--- src/rtl/imm_extend_stage.sv ---
// Registered immediate-extension stage: zero/sign/scaled extension plus a
// two-beat long immediate, with valid/ready handshakes on both sides.
module imm_extend_stage #(
  parameter int unsigned INSTR_W = 24,
  parameter int unsigned DATA_W  = 64
) (
  input  logic                clk,
  input  logic                rst_n,
  input  logic                flush,
  input  logic                in_valid,
  output logic                in_ready,
  input  logic [INSTR_W-1:0]  in_instr,
  input  logic [1:0]          in_mode,
  output logic                out_valid,
  input  logic                out_ready,
  output logic [DATA_W-1:0]   out_imm
);

  localparam int unsigned LONG_W = 2 * INSTR_W;
  localparam int unsigned SEXT_W = DATA_W - INSTR_W;
  localparam int unsigned LEXT_W = DATA_W - LONG_W;

  localparam logic [1:0] MODE_ZERO   = 2'd0;
  localparam logic [1:0] MODE_SIGN   = 2'd1;
  localparam logic [1:0] MODE_SCALED = 2'd2;
  localparam logic [1:0] MODE_LONG   = 2'd3;

  typedef enum logic {IDLE, HI_HELD} state_t;

  state_t               state, state_nx;
  logic [INSTR_W-1:0]   hi_reg, hi_nx;
  logic                 accept;
  logic                 load;
  logic [DATA_W-1:0]    result;
  logic [DATA_W-1:0]    sext_imm;

  // Backpressure: a new beat only enters when the output slot is free or draining.
  assign in_ready = rst_n && !flush && (!out_valid || out_ready);
  assign accept   = in_valid && in_ready;
  assign sext_imm = {{SEXT_W{in_instr[INSTR_W-1]}}, in_instr};

  // Next-state, hi capture and result selection.
  always_comb begin
    state_nx = state;
    hi_nx    = hi_reg;
    load     = 1'b0;
    result   = '0;
    if (accept) begin
      case (state)
        IDLE: begin
          unique case (in_mode)
            MODE_ZERO: begin
              load   = 1'b1;
              result = {{SEXT_W{1'b0}}, in_instr};
            end
            MODE_SIGN: begin
              load   = 1'b1;
              result = sext_imm;
            end
            MODE_SCALED: begin
              load   = 1'b1;
              result = sext_imm << 2;
            end
            MODE_LONG: begin
              state_nx = HI_HELD;
              hi_nx    = in_instr;
            end
            default: ;
          endcase
        end
        HI_HELD: begin
          // Second beat is always the low half; its mode field is ignored.
          load     = 1'b1;
          result   = {{LEXT_W{hi_reg[INSTR_W-1]}}, hi_reg, in_instr};
          state_nx = IDLE;
          hi_nx    = '0;
        end
        default: state_nx = IDLE;
      endcase
    end
    if (flush) begin
      state_nx = IDLE;
      hi_nx    = '0;
    end
  end

  // State, hi half and output register.
  always_ff @(posedge clk) begin
    if (!rst_n) begin
      state     <= IDLE;
      hi_reg    <= '0;
      out_valid <= 1'b0;
      out_imm   <= '0;
    end else begin
      state  <= state_nx;
      hi_reg <= hi_nx;
      if (flush) begin
        out_valid <= 1'b0;
      end else if (load) begin
        out_valid <= 1'b1;
        out_imm   <= result;
      end else if (out_valid && out_ready) begin
        out_valid <= 1'b0;
      end
    end
  end

endmodule

--- config.mk ---
export PLATFORM = ihp-sg13g2
export DESIGN_NAME = imm_extend_stage
export DESIGN_NICKNAME = d
export VERILOG_FILES = /design/src/rtl/imm_extend_stage.sv
export SDC_FILE = /design/constraint.sdc
export NUM_CORES = 1
export LEC_CHECK = 0
export BUFFER_PORTS_ARGS = -buffer_cell sg13g2_buf_2
export CORE_MARGIN = 17
export CORE_UTILIZATION = 33
export CTS_BUF_LIST = sg13g2_buf_8
export CTS_CLUSTER_DIAMETER = 40
export DETAILED_ROUTE_END_ITERATION = 16
export HOLD_SLACK_MARGIN = 0.05
export PLACE_DENSITY_LB_ADDON = 0.3
export SYNTH_ARGS = -nofsm -noshare
export SYNTH_HDL_FRONTEND = slang
export SYNTH_SLANG_ARGS = --single-unit
--- constraint.sdc ---
create_clock -name clk -period 1.2 [get_ports clk]
set_clock_uncertainty 0.2 [all_clocks]
set_input_delay 0.24 -clock clk [delete_from_list [all_inputs] [get_ports clk]]
set_output_delay 0.24 -clock clk [all_outputs]
set_load 0.01 [all_outputs]
==> results.md, run 1 <==
- Share of layout cells above drive strength 1: 39.6%
- Commonest non-fill, non-tap cell in the layout: buf_2
- Cell row count: 37
- Final instance area: 10700 sq um
- Commonest non-fill, non-tap cells in the layout: buf_2, tiehi, dfrbpq_1
- Worst Hold Class: in -> reg
- Port Buffers: 96
- Flop pwr share: 59.2%
- P&R area growth vs syn: 57.1%
- RePlAce Congestion: 0.516
- Yosys reg bits: 74
- Initial Util: 34.0%
- Arrival time at the worst endpoint: 1.19 ns
- TritonCTS clock tree: built
- FMAX: 781 MHz
- Sw Pwr: 1000 uW
- Top cells by area, synth: dfrbpq_1, nand2_1, mux2_1
- Core Region: 20000 sq um
- Metal4 wire len: 245 um
- Logic pwr share: 11.0%
- WHS: 0.0655 ns
- Failing checks: max-fanout violations, negative setup slack
- Startpoint Class: register
- Routed WL: 16700 um
- Total grt overflow: 0
- Sink Count: 74
- Via count: 3505
- Pin count of the biggest net entering global routing: 17
- Placed cell areas: 8650 sq um
- Pre-CTS WS: -0.205 ns
- Metal2 WL: 9580 um
- Seq/Total Area, Yosys: 53.4%
- Power per Cell Area: 544 nW/um^2
- Max rail drop VDD: 11.5 mV
- Post-Syn Instances: 407
- Most used flip-flop cell after synthesis: dfrbpq_1
- Fill count: 1122
- Cts bufs inserted: 17
- Antenna Nets Post-Route: 0
- Clock network power share: 29.8%
- Overall routing resource usage: 7.05%
- Slew Viols, Final: 0
- Crit-path slowest cell: and4_2
- Share of the synthesized area in the top cell type: 53.4%
- Tap cells: 0
- DRT Pass-1 Iters: 4
- Final Util: 53.3%
- Worst-path maximum fanout: 7
- DRT iter0 DRCs: 105
- Routed WL per cell: 24.8 um
- Worst-skew pair later-pin latency: 0.23 ns
- Largest register FFs: 48
- Placed cell count: 608
- DRC errors left: 0
- Synth cell types: 26
- CP peak stage delay: 0.22 ns
- Actual slew at the worst max-slew pin: 0.200 ns
- CTS Root Cell: buf_8
- Synthesized area per cell: 16.7 sq um
- CP Data Required Time: 1.11 ns
- Endpoints failing hold: 0
- CP cell instances: nand3b_1 > buf_2 > and4_2 > buf_8 > buf_1 > and3_1 > nor3_2
- Max-slew headroom: 92.0%
- Cell internal pwr: 4.80 mW
- Synth Cell Area: 6790 sq um
- Metal3 wire length: 6850 um
- Die area: 31500 sq um
- Max-fanout violation count: 1
- Leakage power: 667 nW
- Synth area leader: dfrbpq_1
- Die H: 177 um
- Clock-pin transition on the worst setup and hold timing paths: 0.03 ns
- YS warnings: 1
- Initial antenna violation count: 0
- Status: complete, but fails checks
- Final period utilization: 107%
- RSZ-0062 raised after global routing: yes
- Min setup slack post-route: -0.0807 ns
- H-tree depth: 4
- Vias per cell: 5.22
- Crit Path Class: reg -> reg
- Global-route wire length before repair: 24900 um
- Die X: 177 um
- Vias in the first global route: 3632
- Nets: 698
- Post-DP HPWL: 12400 um
- Crit. End Element: register
- Antenna diodes: 0
- Number of max-cap violations: 0
- Non-Filler Instances: 671
- Final Critical Period: 1.28 ns
- IO Pins: 97
- Net switching share of the total power: 17.2%
- Setup-failing EPs final: 71
- CTS Buffer Depth: 2
## what timing repair did
item,in CTS,in global routing
setup buffers,3,16
hold buffers,21,0
endpoints found under the setup margin,69,90
resized for setup,46,110
hold endpoints to repair,23,0
pin swaps,32,48
## cells in the mapped netlist (3+ instances only)
master and count:
nand2_1 68, nor3_1 23, nand2b_1 3, a22oi_1 26
buf_2 5, mux2_1 22, a21oi_1 25, nor2_1 51
dfrbpq_1 74, and3_1 23, buf_8 4, nor2b_1 27
buf_1 39
## final cells by class
cell class                      instances  area [sq um]  share of cell area (%)
Sequential cell                        74          3630                    34.0
Multi-Input combinational cell        280          3140                    29.5
Timing Repair Buffer                  218          2920                    27.3
Tie cell                               74           537                    5.03
Clock buffer                           17           401                    3.76
Clock inverter                          6          32.7                   0.306
Inverter                                2          10.9                   0.102
## final timing paths
path / from / end / slack [ns] / depth (start not counted)
worst max-delay path: state$_SDFFE_PP0P_ / out_imm[37]$_SDFFE_PN0P_ / -0.08 / 7
worst min-delay path: in_instr[16] / hi_reg[16]$_SDFFE_PP0P_ / 0.07 / 3
worst max register to register: state$_SDFFE_PP0P_ / out_imm[37]$_SDFFE_PN0P_ / -0.08 / 7
worst min register to register: out_imm[5]$_SDFFE_PN0P_ / out_imm[5]$_SDFFE_PN0P_ / 0.09 / 2
## kinds of logic after synthesis
group / share of synthesized area [%]
AND/OR/NAND/NOR: 25.8
flip-flops: 53.4
AO/OA/AOI/OAI: 8.03
buffers and inverters: 6.81
multiplexers: 5.88
other: 0.107
## critical path: cells and delay by family, from the launching register on
kind / cells / cell delay, ns
buffers and inverters: 3 / 0.30
and+or+nand+nor: 4 / 0.46
DFF: 1 / 0.19
## power by group through the flow
stage | logic, mW | registers, mW | clock network, mW
detailed placement | 0.454 | 3.46 | 0
floorplan | 0.245 | 3.47 | 0
CTS | 0.539 | 3.43 | 1.77
global route | 0.689 | 3.44 | 1.88
finish | 0.639 | 3.43 | 1.73
global placement | 0.447 | 3.46 | 0
## metrics by stage
stage          power [mW]  setup TNS (ns)
6_report             5.80           -3.03
3_5_place_dp         3.92          -11.45
5_1_grt              6.01           -6.87
2_1_floorplan        3.72           -1.95
4_1_cts              5.74           -1.76
3_3_place_gp         3.91           -8.92
## metal layers
metal	vias to the layer above	track usage (%)	share of wire, %
Metal5	-	0	0
Metal3	53	10.6	41
Metal4	0	0	1.5
Metal1	1873	-	-
Metal2	1579	18.5	57
(Power assumes the default switching activity.)
==> run 2: changes to the inputs <==
--- a/config.mk
+++ b/config.mk
@@ -12,7 +12,7 @@
 export CTS_CLUSTER_DIAMETER = 40
 export DETAILED_ROUTE_END_ITERATION = 16
 export HOLD_SLACK_MARGIN = 0.05
-export PLACE_DENSITY_LB_ADDON = 0.3
+export PLACE_DENSITY_LB_ADDON = 0.15
 export SYNTH_ARGS = -nofsm -noshare
 export SYNTH_HDL_FRONTEND = slang
 export SYNTH_SLANG_ARGS = --single-unit
==> results.md, run 2 (same netlist as run 1, synthesis figures left out) <==
- Status: complete, but fails checks
- Failing checks: max-fanout violations, negative setup slack
- Pre-CTS WS: -0.207 ns (-0.00205 ns)
- Pin count of the biggest net entering global routing: 17 (unchanged)
- Arrival time at the worst endpoint: 1.11 ns (-0.08 ns)
- H-tree depth: 4 (unchanged)
- Worst Hold Class: in -> reg
- CTS Root Cell: buf_8
- DRC errors left: 0 (unchanged)
- DRT Pass-1 Iters: 4 (unchanged)
- Routed WL: 15700 um (-5.8%)
- Worst-path maximum fanout: 8 (+1)
- Min setup slack post-route: -0.00444 ns (+0.0763 ns)
- P&R area growth vs syn: 45.6%
- Tap cells: 0 (unchanged)
- TritonCTS clock tree: built
- Commonest non-fill, non-tap cell in the layout: buf_2
- Post-DP HPWL: 12200 um (-1.3%)
- Power per Cell Area: 578 nW/um^2 (+6.2%)
- RSZ-0062 raised after global routing: yes
- WHS: 0.0638 ns (-0.00176 ns)
- Total grt overflow: 0 (unchanged)
- Die area: 31500 sq um (unchanged)
- Final Util: 49.4% (-3.9 points)
- FMAX: 830 MHz (+6.3%)
- Cts bufs inserted: 17 (unchanged)
- Placed cell areas: 8650 sq um (about the same)
- Die H: 177 um (unchanged)
- DRT iter0 DRCs: 134 (+28%)
- Cell row count: 37 (unchanged)
- Crit-path slowest cell: dfrbpq_1
- Vias per cell: 5.01 (-4.2%)
- IO Pins: 97 (unchanged)
- Max-slew headroom: 91.4% (-0.65 points)
- CP cell instances: nand3b_1 > nor4_2 > buf_2 > buf_8 > a22oi_1 > nor2_1
- Leakage power: 697 nW (+4.5%)
- Actual slew at the worst max-slew pin: 0.216 ns (+0.0164 ns)
- CP Data Required Time: 1.10 ns (about the same)
- Initial Util: 34.0% (unchanged)
- Nets: 690 (-1.1%)
- Core Region: 20000 sq um (unchanged)
- Startpoint Class: register
- Port Buffers: 96 (unchanged)
- Non-Filler Instances: 663 (-1.2%)
- CP peak stage delay: 0.18 ns (-0.04 ns)
- Via count: 3319 (-5.3%)
- Worst Reg-to-Reg Cells: 6 (-1)
- Share of layout cells above drive strength 1: 29.9% (-9.8 points)
- Clock-pin transition on the worst setup and hold timing paths: 0.03 ns (about the same)
- Number of max-cap violations: 0 (unchanged)
- Final Critical Period: 1.20 ns (-0.0763 ns)
- Overall routing resource usage: 6.89% (-0.16 points)
- Setup-failing EPs final: 4 (-94%)
- Crit Path Class: reg -> reg
- Antenna diodes: 0 (unchanged)
- Initial antenna violation count: 0 (unchanged)
- RePlAce Congestion: 0.516 (-0.17%)
- Fill count: 1164 (+3.7%)
- Crit. End Element: register
- Endpoints failing hold: 0 (unchanged)
- Global-route wire length before repair: 24200 um (-2.6%)
- Total Power: 5.71 mW (-1.5%)
- Max rail drop VDD: 20.2 mV (+75%)
- Worst-skew pair later-pin latency: 0.23 ns (about the same)
- Final instance area: 9890 sq um (-7.3%)
- Vias in the first global route: 3524 (-3.0%)
- Worst hold stages: 3 (unchanged)
- Antenna Nets Post-Route: 0 (unchanged)
- Max-fanout violation count: 1 (unchanged)
- Final setup TNS: -0.00839 ns (+3.02 ns)
- Largest register FFs: 48 (unchanged)
- CTS Buffer Depth: 2 (unchanged)
- Die X: 177 um (unchanged)
- Routed WL per cell: 23.7 um (-4.6%)
- Placed cell count: 609 (+0.16%)
- Final period utilization: 100% (-6.4 points)
- Slew Viols, Final: 0 (unchanged)
- Sink Count: 74 (unchanged)
- Commonest non-fill, non-tap cells in the layout: buf_2, dfrbpq_1, tiehi
-- run 2: cell types whose count changed in the layout (fill, tap and decap cells not counted), sizes merged --
| cell | previous run | this run |
|---|---|---|
| buf | 214 | 206 |
-- run 2: area by class of cell --
| cell class | instances | area (sq um) | share of cell area [%] |
|---|---|---|---|
| inverter | 2 | 10.9 | 0.110 |
| clock buffer | 17 | 401 | 4.05 |
| tie | 74 | 537 | 5.43 |
| timing repair buffer | 210 | 2390 | 24.1 |
| clock inverter | 6 | 32.7 | 0.330 |
| multi-input combinational | 280 | 2900 | 29.3 |
| sequential | 74 | 3630 | 36.7 |
-- run 2: what timing repair did --
| action | CTS | global route |
|---|---|---|
| hold endpoints to repair | 22 | 0 |
| hold buffers | 21 | 0 |
| setup buffers | 2 | 8 |
| setup endpoints to repair | 26 | 87 |
| gates resized for setup | 17 | 44 |
| pin swaps | 1 | 23 |
| gates cloned | 0 | 0 |
-- run 2: worst max-delay path, delay by kind of cell, from the launching register on --
kind                   cells  cell delay (ns)
AO/OA/AOI/OAI              1             0.07
buffers and inverters      2             0.26
flip-flops                 1             0.18
AND/OR/NAND/NOR            3             0.39
-- run 2: path summary, 6_finish.rpt --
path	startpoint	endpoint	slack (ns)
setup / recovery	state$_SDFFE_PP0P_	hi_reg[8]$_SDFFE_PP0P_	-0.004
hold / removal	in_instr[14]	hi_reg[14]$_SDFFE_PP0P_	0.06
setup reg to reg	state$_SDFFE_PP0P_	hi_reg[8]$_SDFFE_PP0P_	-0.004
hold reg to reg	out_imm[16]$_SDFFE_PN0P_	out_imm[16]$_SDFFE_PN0P_	0.09
-- run 2: layer usage --
layer / part of all wire (%) / global-route usage [%] / up-vias / wire, um
Metal5: 0 / 0 / - / 0
Metal1: - / - / 1857 / -
Metal2: 56 / 17.6 / 1421 / 8760
Metal3: 43 / 10.6 / 41 / 6790
Metal4: 1.0 / 0.0573 / 0 / 159
-- run 2: report_power, final --
part           switching (mW)  internal (mW)
logic                   0.263          0.287
registers              0.0178           3.41
clock network           0.688           1.04
==> run 3: changes to the inputs <==
--- a/config.mk
+++ b/config.mk
@@ -12,7 +12,7 @@
 export CTS_CLUSTER_DIAMETER = 40
 export DETAILED_ROUTE_END_ITERATION = 16
 export HOLD_SLACK_MARGIN = 0.05
-export PLACE_DENSITY_LB_ADDON = 0.15
+export PLACE_DENSITY_LB_ADDON = 0.2
 export SYNTH_ARGS = -nofsm -noshare
 export SYNTH_HDL_FRONTEND = slang
 export SYNTH_SLANG_ARGS = --single-unit
==> results.md, run 3 (same netlist as run 1, synthesis figures left out) <==
- Max rail drop VDD: 6.08 mV (-70%)
- Slew Viols, Final: 0 (unchanged)
- Crit. End Element: register
- R2r startpoint: state$_SDFFE_PP0P_
- DRT iter0 DRCs: 159 (+19%)
- Nets: 700 (+1.4%)
- Via count: 3400 (+2.4%)
- Max-slew headroom: 90.9% (-0.44 points)
- Global-route wire length before repair: 25400 um (+4.6%)
- IO Pins: 97 (unchanged)
- Vias in the first global route: 3647 (+3.5%)
- Tap cells: 0 (unchanged)
- Sink Count: 74 (unchanged)
- Commonest non-fill, non-tap cells in the layout: buf_2, dfrbpq_1, tiehi
- Initial Util: 34.0% (unchanged)
- P&R area growth vs syn: 54.6%
- Metal2 WL: 9390 um (+7.1%)
- Worst hold stages: 3 (unchanged)
- Failing checks: max-fanout violations, negative setup slack
- Startpoint Class: register
- Hold Path End: hi_reg[4]$_SDFFE_PP0P_
- Antenna Nets Post-Route: 0 (unchanged)
- DRT Pass-1 Iters: 4 (unchanged)
- Routed WL per cell: 24.8 um (+4.5%)
- Die H: 177 um (unchanged)
- DRC errors left: 0 (unchanged)
- Min setup slack post-route: -0.109 ns (-0.104 ns)
- Leakage power: 675 nW (-3.2%)
- Die area: 31500 sq um (unchanged)
- Port Buffers: 96 (unchanged)
- Setup-failing EPs final: 71 (+67)
- Worst Hold Class: in -> reg
- Metal4 wire len: 295 um (+86%)
- FMAX: 764 MHz (-8.0%)
- Antenna diodes: 0 (unchanged)
- Worst-skew pair later-pin latency: 0.23 ns (about the same)
- Cts bufs inserted: 17 (unchanged)
- Largest register FFs: 48 (unchanged)
- Vias per cell: 5.05 (+0.92%)
- Worst-path maximum fanout: 5 (-3)
- Worst Reg-to-Reg Cells: 7 (+1)
- Routed WL: 16700 um (+6.1%)
- Core Region: 20000 sq um (unchanged)
- Final Critical Period: 1.31 ns (+0.104 ns)
- CP cell instances: nand3b_1 > buf_1 > and4_2 > buf_8 > buf_8 > and3_1 > nor3_2
- H-tree depth: 4 (unchanged)
- Crit-path most repeated cell: buf_8
- Pin count of the biggest net entering global routing: 17 (unchanged)
- Status: complete, but fails checks
- Hold Crit Start: in_instr[4]
- Final period utilization: 109% (+8.7 points)
- Final setup TNS: -4.96 ns (-4.95 ns)
- Endpoints failing hold: 0 (unchanged)
- Total grt overflow: 0 (unchanged)
- Power per Cell Area: 551 nW/um^2 (-4.6%)
- FF-to-FF End: out_imm[36]$_SDFFE_PN0P_
- Initial antenna violation count: 0 (unchanged)
- Fill count: 1136 (-2.4%)
- Number of max-cap violations: 0 (unchanged)
- CP Data Required Time: 1.11 ns (about the same)
- Commonest non-fill, non-tap cell in the layout: buf_2
- Post-DP HPWL: 12800 um (+4.9%)
- Cell row count: 37 (unchanged)
- Die X: 177 um (unchanged)
- Max-fanout violation count: 1 (unchanged)
- Share of layout cells above drive strength 1: 36.3% (+6.4 points)
- CTS Buffer Depth: 2 (unchanged)
- RePlAce Congestion: 0.509 (-1.2%)
- RSZ-0062 raised after global routing: yes
- Metal3 wire length: 6980 um (+2.9%)
- Reg-to-reg setup timing slack: -0.11 ns (-0.10 ns)
- Overall routing resource usage: 7.24% (+0.35 points)
- Actual slew at the worst max-slew pin: 0.227 ns (+0.0110 ns)
- CTS Root Cell: buf_8
- Final Util: 52.5% (+3.1 points)
- Arrival time at the worst endpoint: 1.22 ns (+0.11 ns)
- Crit Path Class: reg -> reg
- Clock-pin transition on the worst setup and hold timing paths: 0.03 ns (about the same)
- Crit-path slowest cell: and4_2
- TritonCTS clock tree: built
- CP peak stage delay: 0.24 ns (+0.06 ns)
==> run 3: cell count changes in the layout (fill, tap and decap cells not counted), sizes merged <==
cell / change
buf: +9
dlygate4sd3: +1
==> run 3: worst max-delay path by stage <==
stage                          endpoint              startpoint  depth (start not counted)
3_5_place_dp    hi_reg[10]$_SDFFE_PP0P_                   rst_n                          8
2_1_floorplan   hi_reg[10]$_SDFFE_PP0P_              in_mode[0]                          6
5_1_grt         hi_reg[10]$_SDFFE_PP0P_      state$_SDFFE_PP0P_                          7
6_report       out_imm[36]$_SDFFE_PN0P_      state$_SDFFE_PP0P_                          7
4_1_cts                        in_ready  out_valid$_SDFFE_PP0P_                          5
3_3_place_gp    hi_reg[13]$_SDFFE_PP0P_                   rst_n                          8
==> run 3: layer usage <==
| layer | vias to the layer above | GRT usage, % | part of all wire [%] |
|---|---|---|---|
| Metal5 | - | 0 | 0 |
| Metal4 | 0 | 0.0859 | 1.8 |
| Metal3 | 48 | 10.9 | 42 |
| Metal2 | 1472 | 18.8 | 56 |
| Metal1 | 1880 | - | - |
==> run 3: metrics by stage <==
stage          area (sq um)  hold WS [ns]  total power [mW]  std cells  setup WS [ns]
6_report              10500        0.0830              5.79        673         -0.109
5_1_grt               10500        0.0864              5.99        673         -0.175
4_1_cts                9640        0.0565              5.75        670         -0.104
3_3_place_gp           8610        0.0844              3.91        616         -0.238
2_1_floorplan          7430        0.0814              3.72        480        -0.0930
3_5_place_dp           8610        0.0924              3.92        616         -0.265
==> run 3: area by class of cell <==
type / count / area (sq um) / area share (%)
sequential: 74 / 3630 / 34.5
tie: 74 / 537 / 5.11
inverter: 2 / 10.9 / 0.104
multi-input combinational: 280 / 3060 / 29.2
clock inverter: 6 / 32.7 / 0.311
timing repair buffer: 220 / 2830 / 27.0
clock buffer: 17 / 401 / 3.82
==> run 3: report_power, final <==
| part | internal [mW] | switching, mW |
|---|---|---|
| clock | 1.04 | 0.692 |
| combinational | 0.333 | 0.286 |
| sequential | 3.41 | 0.0204 |
==> run 3: critical path, delay by kind of cell (launching register included) <==
family                 cells  cell delay [ns]
AND/OR/NAND/NOR            4             0.50
flip-flops                 1             0.18
buffers and inverters      3             0.30
==> run 3: what timing repair did <==
item                                    in CTS  in global routing
endpoints found under the setup margin      75                 86
hold endpoints to repair                    24                  0
hold buffers                                22                  0
resized for setup                           25                107
setup buffers                                9                  3
pin swaps                                   24                 40
